[src/rtl/ex_divider_if.sv]
// ============================================================================
// Module   : ex_divider_if
// Brief    : Request/response bundle between execute and the iterative divider.
// Revision : 1.0
// ============================================================================
`default_nettype none

interface ex_divider_if #(
    parameter int WIDTH = 64,
    parameter int TAG_W = 5
);
    logic             in_valid;
    logic             in_ready;
    logic [1:0]       op;
    logic             word;
    logic [WIDTH-1:0] a;
    logic [WIDTH-1:0] b;
    logic [TAG_W-1:0] tag_in;
    logic             busy;
    logic             out_valid;
    logic [WIDTH-1:0] result;
    logic [TAG_W-1:0] tag_out;

    modport master (
        output in_valid, op, word, a, b, tag_in,
        input  in_ready, busy, out_valid, result, tag_out
    );

    modport slave (
        input  in_valid, op, word, a, b, tag_in,
        output in_ready, busy, out_valid, result, tag_out
    );
endinterface

`default_nettype wire

[src/rtl/ex_divider.sv]
// ============================================================================
// Module   : ex_divider
// Brief    : Iterative radix-2 DIV/DIVU/REM/REMU (+W forms) for execute.
// Revision : 1.0
// ============================================================================
`default_nettype none

module ex_divider #(
    parameter int WIDTH = 64,
    parameter int TAG_W = 5
) (
    input  wire logic    clk,
    input  wire logic    reset,
    input  wire logic    flush,
    ex_divider_if.slave  dif
);
    localparam int CNT_W = $clog2(WIDTH + 1);

    typedef enum logic [1:0] {
        IDLE = 2'd0,
        CALC = 2'd1,
        DONE = 2'd2
    } state_t;

    state_t           state_q;
    logic [1:0]       op_q;
    logic             word_q;
    logic             sa_q;
    logic             sb_q;
    logic [TAG_W-1:0] tag_q;
    logic [TAG_W-1:0] tag_out_q;
    logic [WIDTH-1:0] rem_q;
    logic [WIDTH-1:0] quo_q;
    logic [WIDTH-1:0] div_q;
    logic [CNT_W-1:0] cnt_q;
    logic [WIDTH-1:0] result_q;

    function automatic logic [WIDTH-1:0] wsext(input logic [WIDTH-1:0] x);
        return {{(WIDTH-32){x[31]}}, x[31:0]};
    endfunction

    // Operand preparation at accept
    logic             signed_d;
    logic [WIDTH-1:0] a_eff_d;
    logic [WIDTH-1:0] b_eff_d;
    logic             sa_d;
    logic             sb_d;
    logic [WIDTH-1:0] mag_a_d;
    logic [WIDTH-1:0] mag_b_d;
    logic [WIDTH-1:0] min_eff_d;
    logic             div0_d;
    logic             ovf_d;
    logic [WIDTH-1:0] spec_raw_d;
    logic [WIDTH-1:0] spec_res_d;

    always_comb begin
        signed_d  = ~dif.op[0];
        a_eff_d   = dif.a;
        b_eff_d   = dif.b;
        min_eff_d = {1'b1, {(WIDTH-1){1'b0}}};
        if (dif.word) begin
            a_eff_d   = signed_d ? wsext(dif.a) : {{(WIDTH-32){1'b0}}, dif.a[31:0]};
            b_eff_d   = signed_d ? wsext(dif.b) : {{(WIDTH-32){1'b0}}, dif.b[31:0]};
            min_eff_d = {{(WIDTH-31){1'b1}}, 31'd0};
        end
        sa_d       = signed_d & a_eff_d[WIDTH-1];
        sb_d       = signed_d & b_eff_d[WIDTH-1];
        mag_a_d    = sa_d ? -a_eff_d : a_eff_d;
        mag_b_d    = sb_d ? -b_eff_d : b_eff_d;
        div0_d     = (b_eff_d == '0);
        ovf_d      = signed_d & (a_eff_d == min_eff_d) & (&b_eff_d);
        spec_raw_d = '0;
        if (div0_d)
            spec_raw_d = dif.op[1] ? a_eff_d : '1;
        else if (ovf_d)
            spec_raw_d = dif.op[1] ? '0 : a_eff_d;
        spec_res_d = dif.word ? wsext(spec_raw_d) : spec_raw_d;
    end

    // One restoring-division step plus the sign fixup of its outcome
    logic [WIDTH:0]   trial_d;
    logic             borrow_d;
    logic [WIDTH-1:0] rem_d;
    logic [WIDTH-1:0] quo_d;
    logic [WIDTH-1:0] q_fix_d;
    logic [WIDTH-1:0] r_fix_d;
    logic [WIDTH-1:0] fin_raw_d;
    logic [WIDTH-1:0] fin_d;

    always_comb begin
        trial_d   = {rem_q, quo_q[WIDTH-1]} - {1'b0, div_q};
        borrow_d  = trial_d[WIDTH];
        rem_d     = borrow_d ? {rem_q[WIDTH-2:0], quo_q[WIDTH-1]} : trial_d[WIDTH-1:0];
        quo_d     = {quo_q[WIDTH-2:0], ~borrow_d};
        q_fix_d   = (sa_q ^ sb_q) ? -quo_d : quo_d;
        r_fix_d   = sa_q ? -rem_d : rem_d;
        fin_raw_d = op_q[1] ? r_fix_d : q_fix_d;
        fin_d     = word_q ? wsext(fin_raw_d) : fin_raw_d;
    end

    always_ff @(posedge clk) begin
        if (reset) begin
            state_q   <= IDLE;
            op_q      <= '0;
            word_q    <= 1'b0;
            sa_q      <= 1'b0;
            sb_q      <= 1'b0;
            tag_q     <= '0;
            tag_out_q <= '0;
            rem_q     <= '0;
            quo_q     <= '0;
            div_q     <= '0;
            cnt_q     <= '0;
            result_q  <= '0;
        end else if (flush) begin
            state_q <= IDLE;
        end else begin
            case (state_q)
                IDLE: begin
                    if (dif.in_valid) begin
                        op_q   <= dif.op;
                        word_q <= dif.word;
                        sa_q   <= sa_d;
                        sb_q   <= sb_d;
                        tag_q  <= dif.tag_in;
                        rem_q  <= '0;
                        // W dividends sit in the top half so 32 shifts drain them
                        quo_q  <= dif.word ? {mag_a_d[31:0], {(WIDTH-32){1'b0}}} : mag_a_d;
                        div_q  <= mag_b_d;
                        cnt_q  <= dif.word ? CNT_W'(31) : CNT_W'(WIDTH - 1);
                        if (div0_d || ovf_d) begin
                            result_q  <= spec_res_d;
                            tag_out_q <= dif.tag_in;
                            state_q   <= DONE;
                        end else begin
                            state_q <= CALC;
                        end
                    end
                end
                CALC: begin
                    rem_q <= rem_d;
                    quo_q <= quo_d;
                    if (cnt_q == '0) begin
                        result_q  <= fin_d;
                        tag_out_q <= tag_q;
                        state_q   <= DONE;
                    end else begin
                        cnt_q <= cnt_q - 1'b1;
                    end
                end
                DONE: begin
                    state_q <= IDLE;
                end
                default: begin
                    state_q <= IDLE;
                end
            endcase
        end
    end

    assign dif.in_ready  = (state_q == IDLE);
    assign dif.busy      = (state_q != IDLE);
    assign dif.out_valid = (state_q == DONE);
    assign dif.result    = result_q;
    assign dif.tag_out   = tag_out_q;

endmodule

`default_nettype wire

[src/flat_wrapper.sv]
// flat-port wrapper written by rule: the top's interface ports become plain ports
module ex_divider_flat 
#(
    parameter int WIDTH = 64,
    parameter int TAG_W = 5
)
  (clk, reset, flush, dif_in_valid, dif_op, dif_word, dif_a, dif_b, dif_tag_in, dif_in_ready, dif_busy, dif_out_valid, dif_result, dif_tag_out);
  ex_divider_if #(.WIDTH(WIDTH), .TAG_W(TAG_W)) dif_i ();
  input  wire logic clk;
  input  wire logic reset;
  input  wire logic flush;
  input wire logic [$bits(dif_i.in_valid)-1:0] dif_in_valid;
  input wire logic [$bits(dif_i.op)-1:0] dif_op;
  input wire logic [$bits(dif_i.word)-1:0] dif_word;
  input wire logic [$bits(dif_i.a)-1:0] dif_a;
  input wire logic [$bits(dif_i.b)-1:0] dif_b;
  input wire logic [$bits(dif_i.tag_in)-1:0] dif_tag_in;
  output wire logic [$bits(dif_i.in_ready)-1:0] dif_in_ready;
  output wire logic [$bits(dif_i.busy)-1:0] dif_busy;
  output wire logic [$bits(dif_i.out_valid)-1:0] dif_out_valid;
  output wire logic [$bits(dif_i.result)-1:0] dif_result;
  output wire logic [$bits(dif_i.tag_out)-1:0] dif_tag_out;
  assign dif_i.in_valid = dif_in_valid;
  assign dif_i.op = dif_op;
  assign dif_i.word = dif_word;
  assign dif_i.a = dif_a;
  assign dif_i.b = dif_b;
  assign dif_i.tag_in = dif_tag_in;
  assign dif_in_ready = dif_i.in_ready;
  assign dif_busy = dif_i.busy;
  assign dif_out_valid = dif_i.out_valid;
  assign dif_result = dif_i.result;
  assign dif_tag_out = dif_i.tag_out;
  ex_divider #(.WIDTH(WIDTH), .TAG_W(TAG_W)) u_core (.clk(clk), .reset(reset), .flush(flush), .dif(dif_i));
endmodule
[config.mk]
export PLATFORM = ihp-sg13g2
export DESIGN_NAME = ex_divider_flat
export DESIGN_NICKNAME = d
export VERILOG_FILES = /design/src/rtl/ex_divider_if.sv /design/src/rtl/ex_divider.sv /design/src/flat_wrapper.sv
export SDC_FILE = /design/constraint.sdc
export NUM_CORES = 1
export LEC_CHECK = 0
export BUFFER_PORTS_ARGS = -buffer_cell sg13g2_buf_2
export CAP_MARGIN = 20
export CORE_MARGIN = 30
export CORE_UTILIZATION = 40
export CTS_CLUSTER_DIAMETER = 120
export DETAILED_ROUTE_END_ITERATION = 12
export HOLD_SLACK_MARGIN = 0.06
export PLACE_DENSITY = 0.55
export SETUP_SLACK_MARGIN = 0.1
export SYNTH_ARGS = -nofsm -noshare
export SYNTH_HDL_FRONTEND = slang
export SYNTH_SLANG_ARGS = --single-unit
[constraint.sdc]
create_clock -name clk -period 7.5 [get_ports clk]
set_input_delay 0.75 -clock clk [delete_from_list [all_inputs] [get_ports clk]]
set_output_delay 0.75 -clock clk [all_outputs]
set_load 0.01 [all_outputs]
After elaboration in Yosys (flattened, before gate mapping)
Cells that the tools add are included.
{ "word_totals": {"regBits": 280, "input_bits": 140, "elab_cells": 84, "output_inout_bits": 72} }
{ "op_classes": {"addsub": 6, "n_bitwise": 8, "n_reduce_logical": 13, "n_mux": 38, "eq_ne": 7} }
{ "ops": {"columns": ["operator", "n"], "rows": [
  ["$mux 64", 22],
  ["$pmux 64 s2", 3],
  ["$neg 64->64", 4],
  ["$sub 65x64->65", 1],
  ["$eq 64x64->1", 1],
  ["$logic_not 64->1", 1],
  ["$reduce_and 64->1", 1],
  ["$mux 63", 1],
  ["$mux 5", 3],
  ["$mux 7", 2],
  ["$pmux 7 s2", 1],
  ["$pmux 5 s2", 1],
  ["$logic_not 7->1", 1],
  ["$sub 7x1->7 const B", 1],
  ["$mux 2", 3],
  ["$mux 6", 1],
  ["$reduce_and 3->1", 2],
  ["$reduce_and 5->1", 1],
  ["$and 1x1->1", 4],
  ["$ne 2x1->1 const B", 2],
  ["$ne 2x2->1 const B", 2],
  ["$pmux 2 s2", 1],
  ["$reduce_and 4->1", 1],
  ["$reduce_bool 2->1", 2],
  ["other kinds (8)", 10]
]} }

Logic depth before layout (Yosys ltp)
Gate-level depths: netlist (run 1).
{ "logic_depth": {"word_depth": 11, "depth_mapped": 30, "mapped_depth_nobuf": 19} }

Worst setup path after synthesis (run 1)
OpenSTA, ideal clock, no wires.
{ "synth_timing": {"kind": "input -> register", "from": "input port dif_b[0]", "to": "register u_core.result_q[56] (netlist: u_core.dif.result[56])", "arrival_ns": 3.659, "path_stages": 28, "t_required_ns": 7.375, "setup_slack_ns": 3.716, "n_path_buf": 9, "cell_sequence": "buf_4 > or4_1 > buf_2 > nor4_2 > nand2b_1 > nor3_2 > nand4_1 > nor4_1 > nand3_1 > buf_2 > nor3_2 > nor2b_1 > nand2b_1 > buf_4 > nor3_2 > inv_2 > nor3_2 > buf_8 > nor2_1 > a21o_1 > buf_2 > a21o_1 > buf_4 > a21o_1 > buf_4 > buf_8 > a221oi_1 > a21oi_1"} }
{ "synth_via": {"elab_chain_cells": 10} }
{ "synth_rtl": {"columns": ["element", "line", "text"], "rows": [
  ["from (decl)", "flat_wrapper.sv:16", "input wire logic [$bits(dif_i.b)-1:0] dif_b;"],
  ["$mux 64", "ex_divider.sv:63", "b_eff_d = signed_d ? wsext(dif.b) : {{(WIDTH-32){1'b0}}, dif.b[31:0]};"],
  ["$mux 64 *", "ex_divider.sv:61", "if (dif.word) begin"],
  ["$reduce_and 64->1", "ex_divider.sv:71", "ovf_d = signed_d & (a_eff_d == min_eff_d) & (&b_eff_d);"],
  ["$and 1x1->1", "ex_divider.sv:71", null],
  ["$mux 64", "ex_divider.sv:75", "else if (ovf_d)"],
  ["$mux 64", "ex_divider.sv:73", "if (div0_d)"],
  ["$mux 64", "ex_divider.sv:77", "spec_res_d = dif.word ? wsext(spec_raw_d) : spec_raw_d;"],
  ["$mux 64", "ex_divider.sv:131", "if (div0_d || ovf_d) begin"],
  ["$mux 64", "ex_divider.sv:120", "if (dif.in_valid) begin"],
  ["$pmux 64 s2", "ex_divider.sv:118", "case (state_q)"],
  ["to (signal assigned)", "ex_divider.sv:132", "result_q <= spec_res_d;"],
  ["to (signal assigned)", "ex_divider.sv:144", "result_q <= fin_d;"],
  ["to (decl)", "ex_divider.sv:36", "logic [WIDTH-1:0] result_q;"]
]} }
Mark *: on every way between the ends. The rest lies on a longest branch, timed or not. The select of a mux whose other input is x is not followed.
A chain may end at the register's enable or synchronous reset.

Worst setup path after layout (run 1)
{ "layout_timing": {"from": "register u_core.div_q[10]", "to": "register u_core.result_q[62] (netlist: u_core.dif.result[62])"} }
{ "layout_via": {"elab_chain_cells": 8} }
{ "layout_rtl": {"columns": ["element", "line", "text"], "rows": [
  ["from (decl)", "ex_divider.sv:34", "logic [WIDTH-1:0] div_q;"],
  ["from (signal assigned)", "ex_divider.sv:129", "div_q <= mag_b_d;"],
  ["$sub 65x64->65 *", "ex_divider.sv:91", "trial_d = {rem_q, quo_q[WIDTH-1]} - {1'b0, div_q};"],
  ["$mux 64 or $not 1->1 (tied branches)", "ex_divider.sv:93, ex_divider.sv:94", null],
  ["$neg 64->64, on equally long branches", "ex_divider.sv:96, ex_divider.sv:95", null],
  ["$mux 64, on equally long branches", "ex_divider.sv:96, ex_divider.sv:95", null],
  ["$mux 64 *", "ex_divider.sv:97", "fin_raw_d = op_q[1] ? r_fix_d : q_fix_d;"],
  ["$mux 64 *", "ex_divider.sv:98", "fin_d = word_q ? wsext(fin_raw_d) : fin_raw_d;"],
  ["$mux 64 *", "ex_divider.sv:143", "if (cnt_q == '0) begin"],
  ["$pmux 64 s2 *", "ex_divider.sv:118", null]
]} }
Marks and branches as above.

==> reports/qor.csv, run 1 <==
metric,value,unit
dp_cells,4402,
grt_first_pass_wirelength,220000,µm
clockRootBuffer,buf_16,
totalWireLength,152000,µm
synth_comb_area_leader,simple AND/OR/NAND/NOR gates,
die_w,420,µm
post_cts_resized,0,
die_h,420,µm
tapCellCount,0,
cp_data_required_time,7.64,ns
rr_startpoint,u_core.div_q[10]$_SDFFE_PP0P_,
hold_buffers,0,
area_growth,4.81,%
hold_viol,0,
slew_headroom,68.1,%
h-tree-depth,3,
dr.pass1.iters,5,
overflow,0,
numCtsBuffers,45,
syn_avg_cell_area,12.3,µm²
ios,212,
synthSimpleGateAreaFrac,30.1,%
yosys-top-cells-count,"nor2_1, buf_1, a21oi_1, nand2_1, o21ai_1",
crit_fanout,8,
ys_top_cells_by_area,"dfrbpq_1, nor2_1, a21oi_1",
track_usage,10.9,%
final-setup-viol-count,0,
wl_metal2,71400,µm
routed_via_density,6.63,
clock_skew,0.00719,ns
syn_area,51900,µm²
row_count,95,
crit_path_start,u_core.div_q[10]$_SDFFE_PP0P_,
synth.area.mux_share,0.423,%
start_util,40.2,%
cts_buffer_depth,3,
maxCapViolations,0,
synth_xor_area_share,9.88,%
diodes,0,
p_leak,4840,nW
die-area,177000,µm²
hp-class,reg2reg,
cp.arrival,5.13,ns
synth_top_area_cell,dfrbpq_1,
dr_wl_metal3,73800,µm
path_clk_slew,0.03,ns
port-buffer-count,211,
worstSetupPathType,reg2reg,
insertion_delay,0.29,ns
period_share,66.4,%
antenna_found_initial,2,
whs,0.293,ns
dp_hpwl,128000,µm
final_util,42.1,%
clkSinkCount,279,
synth_top_area_share,26.3,%
outcome,"finished, final reports clean",
tightest_slew,0.800,ns
ant_nets,0,
cp_num_buf_inv,4,
stdcell_count,4456,
layout.nets,4589,
cp_slowest_cell,nand4_1,
startpoint_type,flop,
path_delay_family,simple AND/OR/NAND/NOR gates,
finalWeightedCongestion,0.531,
setup_tns,0,ns
yosys_warnings,1,
place_ws,2.28,ns
powerDensity,79.9,nW/µm²
syn_inst,4221,
yosysMostFrequentCell,nor2_1,
seq_area_frac_synth,26.3,%
drc,0,
route.vias.total,29500,
first_global_vias,29200,
setup_slack,2.52,ns
dr.max_layer_used,Metal5,
vdd_drop_max,2.20,mV
grt_max_degree,9,
finalMaxSlewViolations,0,
wl_metal4,7000,µm
synth_ff_type,dfrbpq_1,
rsz0062_at_grt,no,
cts_setup_buffers,0,
wl_per_cell,34.2,µm
hold_start,u_core.cnt_q[6]$_SDFFE_PP0P_,
synth_compound_area_share,20.2,%
drtIter0Drc,2174,
ys_ff_latch,279,
core,129000,µm²
path_cells,"nor2b_1, o21ai_1, nand3_1, inv_2, nand4_1, a221oi_1, buf_1, nand3b_1, and2_1, nand2_2, buf_1, buf_1, or4_2, nand4_1, nor4_2, nand4_1, nor4_2, nand3_1, o21ai_1, xor2_1, nand2_2, a221oi_1",
drv_fanout,0,
drive_above_1_share,7.34,%
fmax,0.201,GHz
cts_tree,done,
critPathMaxStageDelay,0.46,ns
cp-end-kind,flop,
min_period,4.98,ns
yosysUniqueCellTypes,44,
-- power breakdown --
part,internal [mW],switching [mW],total [mW]
sequential,2.09,0.0524,2.14
combinational,0.243,0.474,0.717
clock,0.962,0.518,1.48
total,3.29,1.04,4.34
-- cell families (layout without fill, tap and decap cells) --
family,count (synthesis),count (layout)
AOI/OAI and AO/OA,1031,1031
xor gates and xnor gates,353,353
buffers and inverters,766,723
DFF,279,279
muxes,12,12
other,1,279
and+or+nand+nor,1779,1779
-- cell type report --
class	count	area [µm²]
fillers	8397	74700
multi-input cells	3175	31400
flip-flops and latches	279	13700
repair buffers	526	4200
clock buffers	50	2250
tie cells	279	2020
inverters	143	786
clock inverters	4	25.4
-- stage by stage --
step	instance area [µm²]	total power, mW
finish	54400	4.34
CTS	54400	4.33
floorplan	53900	2.67
detailed placement	52100	2.86
global placement	52100	2.86
global route	54400	4.48
-- placed cells by master (no fill, tap or decap), types with 5 or more instances in the layout --
cell      Yosys  routed
nand3b_1     37      37
a21o_1       66      66
inv_1       139     141
buf_2        80     211
nor3_1      179     179
nand2_1     366     366
nor4_2       14      14
or2_1        47      47
and3_1       18      18
nor2b_2      10      10
or4_1        13      13
or3_1        28      28
tiehi         1     279
buf_16        6      49
nand2b_2      6       6
xnor2_1     236     236
and4_1       17      17
xor2_1      117     117
mux2_1       11      11
nor3_2       10      10
and2_1       39      39
nor4_1       68      68
a22oi_1     132     132
o21ai_1     331     331
nor2b_1     110     110
a21oi_1     383     383
nand4_1      56      56
nand2b_1    143     143
a221oi_1    115     115
nor2_1      509     509
nand3_1      94      94
inv_2         4       6
dfrbpq_1    279     279
nor2_2        5       5
buf_1       427     315
-- worst min-delay path, cell delays in order (launching register included) --
cell and delay [ns]:
dfrbpq_1 0.19, inv_1 0.04, nor3_1 0.04
-- sequential cells by signal, indices dropped and copies added, names as in the netlist --
register / flops
u_core.dif.result: 64
u_core.div_q: 64
u_core.quo_q: 64
u_core.rem_q: 64
u_core.cnt_q: 7
u_core.dif.tag_out: 5
u_core.tag_q: 5
u_core.state_q: 2
u_core.op_q: 1
u_core.sa_q: 1
u_core.sb_q: 1
u_core.word_q: 1
-- metal layers --
metal / up-vias / global-route usage (%)
Metal1: 14600 / -
Metal2: 14000 / 24.9
Metal3: 982 / 19.2
Metal4: 18 / 0.0638
Metal5: - / 0
-- worst paths after layout --
check / cells past startpoint / to / slack, ns
worst min register to register: 2 / u_core.cnt_q[6]$_SDFFE_PP0P_ / 0.29
worst max register to register: 22 / u_core.dif.result[62]$_SDFFE_PP0P_ / 2.52
worst max-delay path: 22 / u_core.dif.result[62]$_SDFFE_PP0P_ / 2.52
worst min-delay path: 2 / u_core.cnt_q[6]$_SDFFE_PP0P_ / 0.29
Power figures use the tool's default switching activity.
==> inputs of run 2 (changes only) <==
--- a/config.mk
+++ b/config.mk
@@ -12,7 +12,7 @@
 export CTS_CLUSTER_DIAMETER = 120
 export DETAILED_ROUTE_END_ITERATION = 12
 export HOLD_SLACK_MARGIN = 0.06
-export PLACE_DENSITY = 0.55
+export PLACE_DENSITY = 0.58
 export SETUP_SLACK_MARGIN = 0.1
 export SYNTH_ARGS = -nofsm -noshare
 export SYNTH_HDL_FRONTEND = slang
==> constraint.sdc (replaced) <==
create_clock -name clk -period 4.4 [get_ports clk]
set_input_delay 0.44 -clock clk [delete_from_list [all_inputs] [get_ports clk]]
set_output_delay 0.44 -clock clk [all_outputs]
set_load 0.01 [all_outputs]
==> run 2 against run 1 <==
  * Via count increased by 3.1%
  * Register-to-register slack got worse by 2.1 ns
  * Utilization grew 1.3 points
  * Non-clock buffer count increased by 180
  * Combinational power is 80% higher
  * Clock-buffer cell count unchanged
  * Largest power group unchanged
  * Wire length grew 2.3%
  * Die area unchanged
  * Sequential share of layout area down 0.73 points
  * Clock skew up 0.0033 ns
  * First-iteration DRC count grew 3.5%
==> reports/qor.csv, run 2 (synthesized netlist as in run 1, its figures left out) <==
metric,value,unit,change
finalWeightedCongestion,0.552,,was 0.531
multi_input_area,31500,µm²,was 31400 µm²
cts_tree,done,,unchanged
drc,0,,unchanged
hold_start,u_core.tag_q[1]$_SDFFE_PP0P_,,was u_core.cnt_q[6]$_SDFFE_PP0P_
final_util,43.4,%,was 42.1%
path_cells,"buf_2, or4_1, nor4_2, nand2b_1, nor3_2, nand4_1, nor4_1, nand3_1, buf_2, nor3_2, nor2b_1, nand2b_2, nor3_2, inv_2, nor3_2, nor2_1, a21o_1, a21o_1, a21o_1, buf_2, a221oi_1, a21oi_1",,"was nor2b_1, o21ai_1, nand3_1, inv_2, nand4_1, a221oi_1, buf_1, nand3b_1, and2_1, nand2_2, buf_1, buf_1, or4_2, nand4_1, nor4_2, nand4_1, nor4_2, nand3_1, o21ai_1, xor2_1, nand2_2, a221oi_1"
dr_wl_metal3,75100,µm,was 73800 µm
timing.critical_path.depth,22,,unchanged
rr_worst_depth,24,,was 22
path_clk_slew,0.02,ns,was 0.03 ns
crit_fanout,8,,unchanged
cp-end-kind,flop,,unchanged
insertion_delay,0.29,ns,about the same
clkSinkCount,279,,unchanged
cts_buffer_depth,3,,unchanged
worstSetupPathType,in2reg,,was reg2reg
grt_first_pass_wirelength,225000,µm,was 220000 µm
rsz0062_at_grt,yes,,was no
row_count,95,,unchanged
grt_max_degree,9,,unchanged
path_delay_family,simple AND/OR/NAND/NOR gates,,unchanged
dr.pass1.iters,5,,unchanged
min_to,u_core.tag_q[1]$_SDFFE_PP0P_,,was u_core.cnt_q[6]$_SDFFE_PP0P_
period_share,90.7,%,
antenna_found_initial,0,,was 2
hold_depth,2,,unchanged
core,129000,µm²,unchanged
r2r_setup_slack,0.41,ns,was 2.52 ns
register_area,13700,µm²,about the same
rr_startpoint,u_core.div_q[0]$_SDFFE_PP0P_,,was u_core.div_q[10]$_SDFFE_PP0P_
finalInstanceArea,56100,µm²,was 54400 µm²
wl_metal4,9120,µm,was 7000 µm
layout_commonest_cell,nor2_1,,unchanged
p_leak,4750,nW,was 4840 nW
slew_headroom,58.3,%,was 68.1%
finalMaxSlewViolations,0,,unchanged
track_usage,11.1,%,was 10.9%
vdd_drop_max,6.56,mV,was 2.20 mV
powerDensity,134,nW/µm²,was 79.9 nW/µm²
crit_path_frequent_cell,nor3_2,,
hp-class,reg2reg,,unchanged
num-fill-cells,8338,,was 8397
numCtsBuffers,45,,unchanged
drive_above_1_share,8.61,%,was 7.34%
clockRootBuffer,buf_16,,unchanged
wl_per_cell,33.6,µm,was 34.2 µm
ios,212,,unchanged
stdcell_count,4634,,was 4456
die-area,177000,µm²,unchanged
first_global_vias,29600,,was 29200
cp_num_buf_inv,4,,unchanged
clock_skew,0.0105,ns,was 0.00719 ns
fmax,0.251,GHz,
r2r-end,u_core.dif.result[48]$_SDFFE_PP0P_,,was u_core.dif.result[62]$_SDFFE_PP0P_
route.vias.total,30400,,was 29500
h-tree-depth,3,,unchanged
dp_hpwl,131000,µm,was 128000 µm
port-buffer-count,211,,unchanged
die_h,420,µm,unchanged
drv_fanout,0,,unchanged
wl_metal2,71500,µm,was 71400 µm
maxCapViolations,0,,unchanged
tapCellCount,0,,unchanged
tightest_slew,1.04,ns,was 0.800 ns
setup_tns,0,ns,unchanged
routed_via_density,6.57,,was 6.63
final-setup-viol-count,0,,unchanged
cp_data_required_time,4.55,ns,was 7.64 ns
layout_common_cells,"nor2_1, buf_1, a21oi_1",,"was nor2_1, a21oi_1, nand2_1"
ant_nets,0,,unchanged
dp_cells,4559,,was 4402
totalWireLength,156000,µm,was 152000 µm
layout.nets,4769,,was 4589
placed_cell_area,53500,µm²,was 52100 µm²
area_growth,8.07,%,was 4.81%
start_util,40.2,%,unchanged
min_period,3.99,ns,
hold_viol,0,,unchanged
hold_buffers,0,,unchanged
diodes,0,,unchanged
critPathMaxStageDelay,0.28,ns,was 0.46 ns
startpoint_type,primary input,,was flop
overflow,0,,unchanged
cp_slowest_cell,a21o_1,,was nand4_1
outcome,"finished, final reports clean",,unchanged
drtIter0Drc,2250,,was 2174
die_w,420,µm,unchanged
cp.arrival,4.15,ns,was 5.13 ns
run 2: routing by layer:
layer,share of wire [%],track usage [%]
Metal2,46,25.2
Metal3,48,19.2
Metal4,5.9,0.598
Metal5,0.071,0
run 2: worst max-delay path by stage:
stage                                             start                            endpoint
after floorplan                                dif_b[0]  u_core.dif.result[56]$_SDFFE_PP0P_
after global placement                         dif_b[0]  u_core.dif.result[56]$_SDFFE_PP0P_
after detailed placement                       dif_b[0]  u_core.dif.result[63]$_SDFFE_PP0P_
after CTS                 u_core.div_q[11]$_SDFFE_PP0P_  u_core.dif.result[48]$_SDFFE_PP0P_
after global routing      u_core.div_q[33]$_SDFFE_PP0P_  u_core.dif.result[48]$_SDFFE_PP0P_
final                                          dif_b[1]  u_core.dif.result[63]$_SDFFE_PP0P_
run 2: worst reg2reg max path: stages, from the launching register on:
cell and delay [ns]:
dfrbpq_1 0.21, nor2b_2 0.20, a221oi_1 0.20, o21ai_1 0.26
a221oi_1 0.16, buf_1 0.17, o21ai_1 0.20, buf_1 0.14
a21oi_1 0.09, nor4_1 0.17, nand3_1 0.12, a21o_1 0.13
o21ai_1 0.07, nand4_1 0.27, buf_4 0.15, nor3_2 0.14
nand4_1 0.14, buf_4 0.13, nand3b_1 0.14, buf_1 0.10
o21ai_1 0.13, xnor2_1 0.13, a21oi_1 0.12, o21ai_1 0.19
a21oi_1 0.10
run 2: what timing repair did:
| action | 4_1_cts | 5_1_grt |
|---|---|---|
| gates resized for setup | 0 | 21 |
| setup buffers | 0 | 23 |
| setup endpoints to repair | 0 | 42 |
| endpoints found under the hold margin | 0 | 0 |
run 2: where the power goes:
group | internal (mW) | total, mW | switching (mW)
sequential | 3.56 | 3.65 | 0.0917
clock | 1.65 | 2.55 | 0.894
combinational | 0.458 | 1.29 | 0.830
total | 5.68 | 7.50 | 1.82
run 2: cell type report:
cell class	instances	area share [%]
Timing Repair Buffer	706	10.4
Tie cell	279	3.61
Multi-Input combinational cell	3175	56.1
Clock buffer	50	4.05
Clock inverter	2	0.0227
Sequential cell	279	24.4
Inverter	143	1.40
run 2: stage by stage:
| stage | hold slack, ns | worst slack [ns] | power (mW) |
|---|---|---|---|
| final | 0.294 | 0.409 | 7.50 |
| after global routing | 0.284 | 0.0986 | 7.72 |
| after CTS | 0.274 | 0.234 | 7.45 |
| after detailed placement | 0.282 | 0.0621 | 4.92 |
| after global placement | 0.277 | 0.228 | 4.92 |
| after floorplan | 0.265 | 0.926 | 4.55 |
==> inputs of run 3 (changes only) <==
--- a/config.mk
+++ b/config.mk
@@ -6,7 +6,7 @@
 export NUM_CORES = 1
 export LEC_CHECK = 0
 export BUFFER_PORTS_ARGS = -buffer_cell sg13g2_buf_2
-export CAP_MARGIN = 20
+export CAP_MARGIN = 40
 export CORE_MARGIN = 30
 export CORE_UTILIZATION = 40
 export CTS_CLUSTER_DIAMETER = 120
==> constraint.sdc (replaced) <==
create_clock -name clk -period 4.4 [get_ports clk]
set_input_delay 0.88 -clock clk [delete_from_list [all_inputs] [get_ports clk]]
set_output_delay 0.88 -clock clk [all_outputs]
set_load 0.01 [all_outputs]
==> run 3 against run 2 <==
  * Flip-flop and latch count stayed put
  * Largest cell class unchanged
  * Highest routed layer unchanged
  * Combinational power hardly changed
  * Maximum frequency is 3.4% lower
  * Power is 0.16% higher
  * Critical endpoint is now u_core.quo_q[60]$_SDFFE_PP0P_
==> reports/qor.csv, run 3 (synthesized netlist as in run 1, its figures left out) <==
metric,value,unit,change
numCtsBuffers,45,,unchanged
rr_startpoint,u_core.rem_q[13]$_SDFFE_PP0P_,,was u_core.div_q[0]$_SDFFE_PP0P_
final-setup-viol-count,0,,unchanged
layout.nets,4793,,was 4769
cts_buffer_depth,3,,unchanged
die_h,420,µm,unchanged
placed_cell_area,53700,µm²,was 53500 µm²
tightest_slew,0.690,ns,was 1.04 ns
outcome,"finished, final reports clean",,unchanged
grt_use_metal4,0.565,%,was 0.598%
r2r-end,u_core.dif.result[62]$_SDFFE_PP0P_,,was u_core.dif.result[48]$_SDFFE_PP0P_
vdd_drop_max,9.02,mV,was 6.56 mV
hold_buffers,0,,unchanged
drive_above_1_share,8.61,%,about the same
register_area,13700,µm²,about the same
dp_hpwl,131000,µm,about the same
fmax,0.242,GHz,was 0.251 GHz
cp_data_required_time,4.57,ns,was 4.55 ns
hp-class,reg2reg,,unchanged
die-area,177000,µm²,unchanged
metal3_usage,19.1,%,was 19.2%
diodes,0,,unchanged
layout_commonest_cell,nor2_1,,unchanged
powerDensity,133,nW/µm²,was 134 nW/µm²
grt_max_degree,9,,unchanged
cp.arrival,4.30,ns,was 4.15 ns
wl_per_cell,33.7,µm,was 33.6 µm
first_global_vias,29600,,about the same
dp_cells,4576,,was 4559
stdcell_count,4660,,was 4634
track_usage,11.2,%,was 11.1%
startpoint_type,primary input,,unchanged
power,7.51,mW,was 7.50 mW
tapCellCount,0,,unchanged
hold_start,u_core.cnt_q[6]$_SDFFE_PP0P_,,was u_core.tag_q[1]$_SDFFE_PP0P_
min_period,4.13,ns,was 3.99 ns
r2r_setup_slack,0.42,ns,was 0.41 ns
layout_common_cells,"nor2_1, buf_1, a21oi_1",,unchanged
clock_skew,0.0126,ns,was 0.0105 ns
drtIter0Drc,2218,,was 2250
clkSinkCount,279,,unchanged
routed_via_density,6.57,,about the same
totalWireLength,157000,µm,was 156000 µm
core,129000,µm²,unchanged
grt_first_pass_wirelength,227000,µm,was 225000 µm
clockRootBuffer,buf_16,,unchanged
ios,212,,unchanged
num-fill-cells,8354,,was 8338
route.vias.total,30600,,was 30400
setup_tns,0,ns,unchanged
die_w,420,µm,unchanged
p_leak,4740,nW,was 4750 nW
cp-end-kind,flop,,unchanged
period_share,93.9,%,was 90.7%
maxCapViolations,0,,unchanged
rr_worst_depth,23,,was 24
hold_viol,0,,unchanged
worstSetupPathType,in2reg,,unchanged
rsz0062_at_grt,no,,was yes
ant_nets,0,,unchanged
h-tree-depth,3,,unchanged
dr.pass1.iters,5,,unchanged
finalInstanceArea,56300,µm²,was 56100 µm²
use_metal2,25.6,%,was 25.2%
antenna_found_initial,2,,was 0
crit_fanout,7,,was 8
drv_fanout,0,,unchanged
grt-busiest-layer,Metal2,,unchanged
cts_tree,done,,unchanged
port-buffer-count,211,,unchanged
finalWeightedCongestion,0.562,,was 0.552
min_to,u_core.cnt_q[6]$_SDFFE_PP0P_,,was u_core.tag_q[1]$_SDFFE_PP0P_
row_count,95,,unchanged
slew_headroom,72.5,%,was 58.3%
path_clk_slew,0.03,ns,was 0.02 ns
area_growth,8.58,%,was 8.07%
insertion_delay,0.29,ns,about the same
start_util,40.2,%,unchanged
drc,0,,unchanged
finalMaxSlewViolations,0,,unchanged
overflow,0,,unchanged
hold_depth,2,,unchanged
multi_input_area,31500,µm²,about the same
-- run 3: layer usage --
| metal | vias up | part of all wire [%] | wire [µm] |
|---|---|---|---|
| Metal5 | - | 0.46 | 717 |
| Metal2 | 14500 | 46 | 72400 |
| Metal1 | 15000 | - | - |
| Metal4 | 45 | 6.0 | 9350 |
| Metal3 | 1109 | 48 | 74600 |
-- run 3: worst max-delay path by stage --
stage / start / end / slack [ns] / cells after the start
global placement: dif_b[0] / u_core.dif.tag_out[1]$_SDFFE_PP0P_ / -0.14 / 22
finish: dif_a[0] / u_core.quo_q[60]$_SDFFE_PP0P_ / 0.27 / 20
global route: u_core.div_q[0]$_SDFFE_PP0P_ / u_core.dif.result[61]$_SDFFE_PP0P_ / 0.04 / 27
floorplan: dif_b[0] / u_core.dif.result[56]$_SDFFE_PP0P_ / 0.49 / 28
detailed placement: dif_b[0] / u_core.dif.result[63]$_SDFFE_PP0P_ / -0.46 / 22
CTS: u_core.div_q[11]$_SDFFE_PP0P_ / u_core.dif.result[63]$_SDFFE_PP0P_ / 0.15 / 27
-- run 3: report_power, final --
part / internal [mW] / switching (mW)
clock network: 1.64 / 0.910
logic: 0.467 / 0.836
registers: 3.56 / 0.0868
-- run 3: layout make-up --
cell class / instances / area share [%]
clock buffers: 50 / 3.99
clock inverters: 4 / 0.0451
inverters: 143 / 1.39
repair buffers: 730 / 10.9
multi-input cells: 3175 / 55.9
tie cells: 279 / 3.59
flip-flops and latches: 279 / 24.3
-- run 3: stage by stage --
| step | setup WS, ns | hold slack [ns] | util, % |
|---|---|---|---|
| final | 0.268 | 0.295 | 43.6 |
| after global placement | -0.139 | 0.285 | 41.6 |
| after global routing | 0.0412 | 0.312 | 43.6 |
| after detailed placement | -0.457 | 0.290 | 41.6 |
| after floorplan | 0.486 | 0.265 | - |
| after CTS | 0.149 | 0.297 | 43.4 |
-- run 3: critical path: stages --
cell and delay [ns]:
buf_2 0.10, nor4_1 0.29, nand4_1 0.26, nor4_2 0.20, nand4_1 0.27, nor4_1 0.31, and3_1 0.27, nand2b_1 0.15
nand2b_1 0.14, or2_1 0.15, nor2_2 0.11, o21ai_1 0.17, a21oi_1 0.16, nand3_1 0.28, a21oi_1 0.13, nor3_1 0.06
a221oi_1 0.14, nor3_1 0.09, a21oi_1 0.09, nor2_1 0.04
-- run 3: what timing repair did --
item / 4_1_cts / 5_1_grt
resized for setup: 0 / 14
pin swaps: 1 / 25
setup endpoints to repair: 18 / 49
setup buffers: 2 / 28
